$ cat src/rtl/logic_74hc_pkg.sv
// Shared constants and types for the 74HC193 counter emulation.
// LOGIC_74HC193_SYNC_STAGES is the synchronizer depth used when LOGIC_74HC193_INPUT_SYNC_EN is set.
package logic_74hc_pkg;

  localparam int unsigned LOGIC_74HC193_SYNC_STAGES = 2;

  typedef enum logic [1:0] {
    CntHold,
    CntUp,
    CntDown,
    CntLoad
  } cntAction_t;

  // All-ones value of a counter of the given width.
  function automatic int unsigned maxCount(int unsigned width);
    return (32'd1 << width) - 32'd1;
  endfunction

endpackage

$ cat src/rtl/logic_74hc193_sync_if.sv
// Counter data/strobe bundle: load, strobes and data in, count and terminal-count flags out.
interface logic_74hc193_sync_if #(
  parameter int unsigned WIDTH = 4
);
  logic             nPL;
  logic             CPU;
  logic             CPD;
  logic [WIDTH-1:0] D;
  logic [WIDTH-1:0] Q;
  logic             nTCU;
  logic             nTCD;

  modport master (output nPL, CPU, CPD, D, input Q, nTCU, nTCD);
  modport slave  (input nPL, CPU, CPD, D, output Q, nTCU, nTCD);
endinterface

$ cat src/rtl/logic_sync_edge.sv
// Per-strobe optional synchronizer (LOGIC_74HC193_INPUT_SYNC_EN) plus rising-edge detector.
module logic_sync_edge
  import logic_74hc_pkg::*;
(
  input  logic CP,
  input  logic nMR,
  input  logic din,
  output logic sampled,
  output logic rise
);

`ifdef LOGIC_74HC193_INPUT_SYNC_EN
  logic [LOGIC_74HC193_SYNC_STAGES-1:0] syncQ;

  always_ff @(posedge CP) begin
    if (!nMR) begin
      syncQ <= '1;
    end else begin
      syncQ <= {syncQ[LOGIC_74HC193_SYNC_STAGES-2:0], din};
    end
  end

  assign sampled = syncQ[LOGIC_74HC193_SYNC_STAGES-1];
`else
  assign sampled = din;
`endif

  logic prevQ;

  // Idle-high history so a strobe already high at reset release does not count.
  always_ff @(posedge CP) begin
    if (!nMR) begin
      prevQ <= 1'b1;
    end else begin
      prevQ <= sampled;
    end
  end

  assign rise = sampled & ~prevQ;

endmodule

$ cat src/rtl/logic_74hc193_sync.sv
// Synchronous 74HC193 up/down counter with parallel load and cascadable terminal counts.
// Define LOGIC_74HC193_INPUT_SYNC_EN to synchronize CPU, CPD and nPL for asynchronous sources.
module logic_74hc193_sync
  import logic_74hc_pkg::*;
#(
  parameter int unsigned WIDTH = 4
) (
  input logic                CP,
  input logic                nMR,
  logic_74hc193_sync_if.slave bus
);

  localparam logic [WIDTH-1:0] MaxQ = WIDTH'(maxCount(WIDTH));

  logic cpuS, cpdS, upEvt, dnEvt, nplS;

  logic_sync_edge uCpuEdge (
    .CP     (CP),
    .nMR    (nMR),
    .din    (bus.CPU),
    .sampled(cpuS),
    .rise   (upEvt)
  );

  logic_sync_edge uCpdEdge (
    .CP     (CP),
    .nMR    (nMR),
    .din    (bus.CPD),
    .sampled(cpdS),
    .rise   (dnEvt)
  );

`ifdef LOGIC_74HC193_INPUT_SYNC_EN
  logic [LOGIC_74HC193_SYNC_STAGES-1:0] nplSyncQ;

  always_ff @(posedge CP) begin
    if (!nMR) begin
      nplSyncQ <= '1;
    end else begin
      nplSyncQ <= {nplSyncQ[LOGIC_74HC193_SYNC_STAGES-2:0], bus.nPL};
    end
  end

  assign nplS = nplSyncQ[LOGIC_74HC193_SYNC_STAGES-1];
`else
  assign nplS = bus.nPL;
`endif

  cntAction_t       action;
  logic [WIDTH-1:0] cntQ, cntD;

  // Load wins over counting; coincident up and down edges cancel.
  always_comb begin
    action = CntHold;
    if (!nplS) begin
      action = CntLoad;
    end else if (upEvt && !dnEvt) begin
      action = CntUp;
    end else if (dnEvt && !upEvt) begin
      action = CntDown;
    end
  end

  always_comb begin
    cntD = cntQ;
    unique case (action)
      CntLoad: cntD = bus.D;
      CntUp:   cntD = cntQ + 1'b1;
      CntDown: cntD = cntQ - 1'b1;
      default: cntD = cntQ;
    endcase
  end

  always_ff @(posedge CP) begin
    if (!nMR) begin
      cntQ <= '0;
    end else begin
      cntQ <= cntD;
    end
  end

  assign bus.Q    = cntQ;
  assign bus.nTCU = ~((cntQ == MaxQ) & ~cpuS);
  assign bus.nTCD = ~((cntQ == '0) & ~cpdS);

endmodule

$ cat src/flat_wrapper.sv
// flat-port wrapper written by rule: the top's interface ports become plain ports
module logic_74hc193_sync_flat import logic_74hc_pkg::*;
#(
  parameter int unsigned WIDTH = 4
)
  (CP, nMR, bus_nPL, bus_CPU, bus_CPD, bus_D, bus_Q, bus_nTCU, bus_nTCD);
  logic_74hc193_sync_if #(.WIDTH(WIDTH)) bus_i ();
  input logic CP;
  input logic nMR;
  input wire logic [$bits(bus_i.nPL)-1:0] bus_nPL;
  input wire logic [$bits(bus_i.CPU)-1:0] bus_CPU;
  input wire logic [$bits(bus_i.CPD)-1:0] bus_CPD;
  input wire logic [$bits(bus_i.D)-1:0] bus_D;
  output wire logic [$bits(bus_i.Q)-1:0] bus_Q;
  output wire logic [$bits(bus_i.nTCU)-1:0] bus_nTCU;
  output wire logic [$bits(bus_i.nTCD)-1:0] bus_nTCD;
  assign bus_i.nPL = bus_nPL;
  assign bus_i.CPU = bus_CPU;
  assign bus_i.CPD = bus_CPD;
  assign bus_i.D = bus_D;
  assign bus_Q = bus_i.Q;
  assign bus_nTCU = bus_i.nTCU;
  assign bus_nTCD = bus_i.nTCD;
  logic_74hc193_sync #(.WIDTH(WIDTH)) u_core (.CP(CP), .nMR(nMR), .bus(bus_i));
endmodule
$ cat config.mk
export PLATFORM = asap7
export DESIGN_NAME = logic_74hc193_sync_flat
export DESIGN_NICKNAME = d
export VERILOG_FILES = /design/src/rtl/logic_74hc_pkg.sv /design/src/rtl/logic_74hc193_sync_if.sv /design/src/rtl/logic_sync_edge.sv /design/src/rtl/logic_74hc193_sync.sv /design/src/flat_wrapper.sv
export SDC_FILE = /design/constraint.sdc
export NUM_CORES = 1
export LEC_CHECK = 0
export BUFFER_PORTS_ARGS = -buffer_cell BUFx2_ASAP7_75t_R
export CAP_MARGIN = 10
export CORE_AREA = 1 1 5.1 5.3
export CORNER = TC
export DETAILED_ROUTE_END_ITERATION = 12
export DIE_AREA = 0 0 6.1 6.3
export GPL_TIMING_DRIVEN = 0
export PLACE_DENSITY_LB_ADDON = 0.3
export SLEW_MARGIN = 20
export SYNTH_ARGS = -nofsm -noshare
export SYNTH_HDL_FRONTEND = slang
export SYNTH_SLANG_ARGS = --single-unit
$ cat constraint.sdc
# times in ps, capacitances in fF
create_clock -name CP -period 280 [get_ports CP]
set_input_delay 56 -clock CP [delete_from_list [all_inputs] [get_ports CP]]
set_output_delay 56 -clock CP [all_outputs]
set_load 0.5 [all_outputs]
==> key figures <==
Status
  – Status: completed

Synthesis
  – Post-synthesis cell count: 51
  – Post-synth ARST share: 0
  – Post-synthesis compound-gate area fraction: 0.159
  – Most used flip-flop cell after synthesis: DFFHQNx1
  – Synthesis Warnings: 1
  – Synth area leaders: DFFHQNx1 28%, NAND2x1 9.8%, OA211x2 9.3%
  – Synth top area share: 0.280
  – Area share of fa/ha/maj cells after synthesis: 0.0326
  – Count of cell types in the netlist: 20
  – Largest family of logic cells by synthesized area: simple AND/OR/NAND/NOR gates
  – Sequential cell area fraction in the yosys report: 0.280
  – Area leader, netlist: DFFHQNx1
  – Synthesized area per cell: 0.123 sq um
  – Synthesized Nets: 61
  – Simple-Gate Fraction of Synth Area: 0.364
  – Post-synth top cells: 7 x INVx1, 7 x NAND2x1, 6 x DFFHQNx1, 5 x OA211x2
  – Register bit total from synthesis: 6
  – XOR/XNOR Fraction of Synth Area: 0.103
  – Cell Area, Synth: 6.26 sq um

Min path
  – Worst min path class: in -> reg

Timing
  – Final setup violation count: 0
  – Slew headroom: 0.818
  – Final slew viol count: 0
  – Least-Margin Pin Slew: 58.4 ps
  – Period utilization: 0.976
  – Fin crit period: 273 ps
  – Hold Slack: 37.9 ps
  – Final Hold Fails: 0
  – Final TNS setup: 0 ps
  – Clk_skew: 1.75 ps
  – Peak Freq: 3660 MHz
  – Unrepaired setup endpoints after global routing: false

Worst setup path
  – Worst setup EP type: register
  – Worst Path Max Fanout: 8
  – CP startpoint kind: register
  – Crit Path Class: reg -> reg
  – Worst EP arrival: 304 ps
  – Crit path required time: 311 ps

Floorplanning
  – Core ar.: 16.4 sq um
  – Initial Util: 0.381
  – Ports: 15
  – Die footprint: 38.4 sq um
  – Die height: 6.30 um
  – Die width: 6.10 um
  – Site row count: 15

Route
  – DR vias: 514
  – First-iteration detailed-routing DRC count: 18
  – DR WL/cell: 1.27 um
  – Overall routed net length: 126 um
  – Post-route ant nets: 0
  – M2 Routed Length: 46 um
  – Detailed Routing Iterations Pass 1: 2
  – WL M4: 17 um
  – Vias per std cell: 5.19
  – DR DRC count: 0
  – M3 Wirelength: 53 um

Clocking
  – H-Tree Level Count: 1
  – CTS buffer count: 3
  – Worst-Skew Late Latency: 36 ps
  – CTS root buf: BUFx2
  – Cts hold-fix bufs: 0
  – Max Buffers Root-to-Sink: 2
  – CTS tree: done
  – Sink Count: 6
  – Reg clk slew, reported paths: 13 ps

Placed design
  – DPL Wire Length: 98.5 um
  – Global placer's final weighted congestion: 0.461
  – Port-buffer cells: 13

Final layout
  – Ant diodes: 0
  – Final core occ: 0.520
  – Share of layout cells above drive strength 1: 0.522
  – Nets: 81
  – Synth-to-Final Area Change: 36.4%

Power
  – VDD IR max: 1.80 mV
  – Static leakage: 6.64 nW
  – Total Power: 0.0715 mW
  – Power Dens Cells: 8380 nW/um^2

GRT
  – Vias in the first global route: 502
  – First-pass GRT wire length: 208 um
  – Total grt overflow: 0
  – Largest net degree at the start of global routing: 10
  – GRT Resource Usage Total: 0.0452

Job
  – Max Cap Viol: 0
path summary, 6_finish.rpt:
kind                            to  depth (start not counted)  slack [ps]                  start
min reg2reg        u_core.bus.Q[3]                          2          93        u_core.bus.Q[3]
max                u_core.bus.Q[2]                          7           7  u_core.uCpdEdge.prevQ
max reg2reg        u_core.bus.Q[2]                          7           7  u_core.uCpdEdge.prevQ
min          u_core.uCpuEdge.prevQ                          2          38                    nMR
per-layer routing:
layer  part of all wire  global-route usage
M2                 0.37              0.0935
M3                 0.42              0.0683
M4                 0.13              0.0298
M5                0.071              0.0370
M6                    0                   0
M7                    0                   0
cell families after synthesis:
| logic type | after synthesis |
|---|---|
| buffers and inverters | 8 |
| AND/OR/NAND/NOR | 24 |
| AO/OA/AOI/OAI | 8 |
| flip-flops | 6 |
| XOR/XNOR | 4 |
| adder cells (fa/ha/maj) | 1 |
where the power goes:
group | leakage, nW | internal [mW] | switching (mW)
Sequential | 1.36 | 0.0276 | 0.00247
Clock | 0.205 | 0.0109 | 0.00875
Combinational | 5.08 | 0.0124 | 0.00935
what timing repair did:
item                       in CTS  in global routing
pin swaps                       0                  1
setup buffers                   0                  2
setup endpoints to repair       1                  1
resized for setup               1                  0
gates cloned                    0                  0
flip-flops by register name, indices dropped and copies added, names as in the netlist:
| name | cells |
|---|---|
| u_core.uCpuEdge.prevQ | 1 |
| u_core.bus.Q | 4 |
| u_core.uCpdEdge.prevQ | 1 |
placed cells by master (no fill, tap or decap):
cell type,count
AND2x4,1
BUFx2,16
NAND2x2,1
XOR2x2,1
OR3x1,4
DFFHQNx1,6
AO21x1,1
OR5x1,2
OA22x2,1
FAx1,1
OR4x1,1
AOI211x1,1
AND2x2,4
OR2x2,1
XNOR2x2,3
NAND2x1,6
OA211x2,5
AND5x1,1
BUFx3,3
AND3x1,2
AND4x1,1
INVx1,7
stage by stage:
stage	area, sq um	setup WS (ps)	instances
after floorplan	6.25	11.1	51
after global placement	8.08	-17.2	94
after detailed placement	8.08	-18.2	94
after CTS	8.35	4.54	97
after global routing	8.53	0.658	99
final	8.53	6.72	99
critical path, cell delays in order, from the launching register on:
cell	delay, ps
DFFHQNx1	57
AND2x4	29
AND3x1	31
FAx1	21
XOR2x2	35
OR3x1	29
OA211x2	35
OA211x2	31
final cells by class:
| class | count | area [sq um] |
|---|---|---|
| Clock buffer | 3 | 0.219 |
| Multi-Input combinational cell | 37 | 4.17 |
| Buffer | 1 | 0.0875 |
| Fill cell | 109 | 7.87 |
| Sequential cell | 6 | 1.75 |
| Timing Repair Buffer | 15 | 1.12 |
| Inverter | 7 | 0.306 |
| Tap cell | 30 | 0.875 |
(Power assumes the default switching activity.)
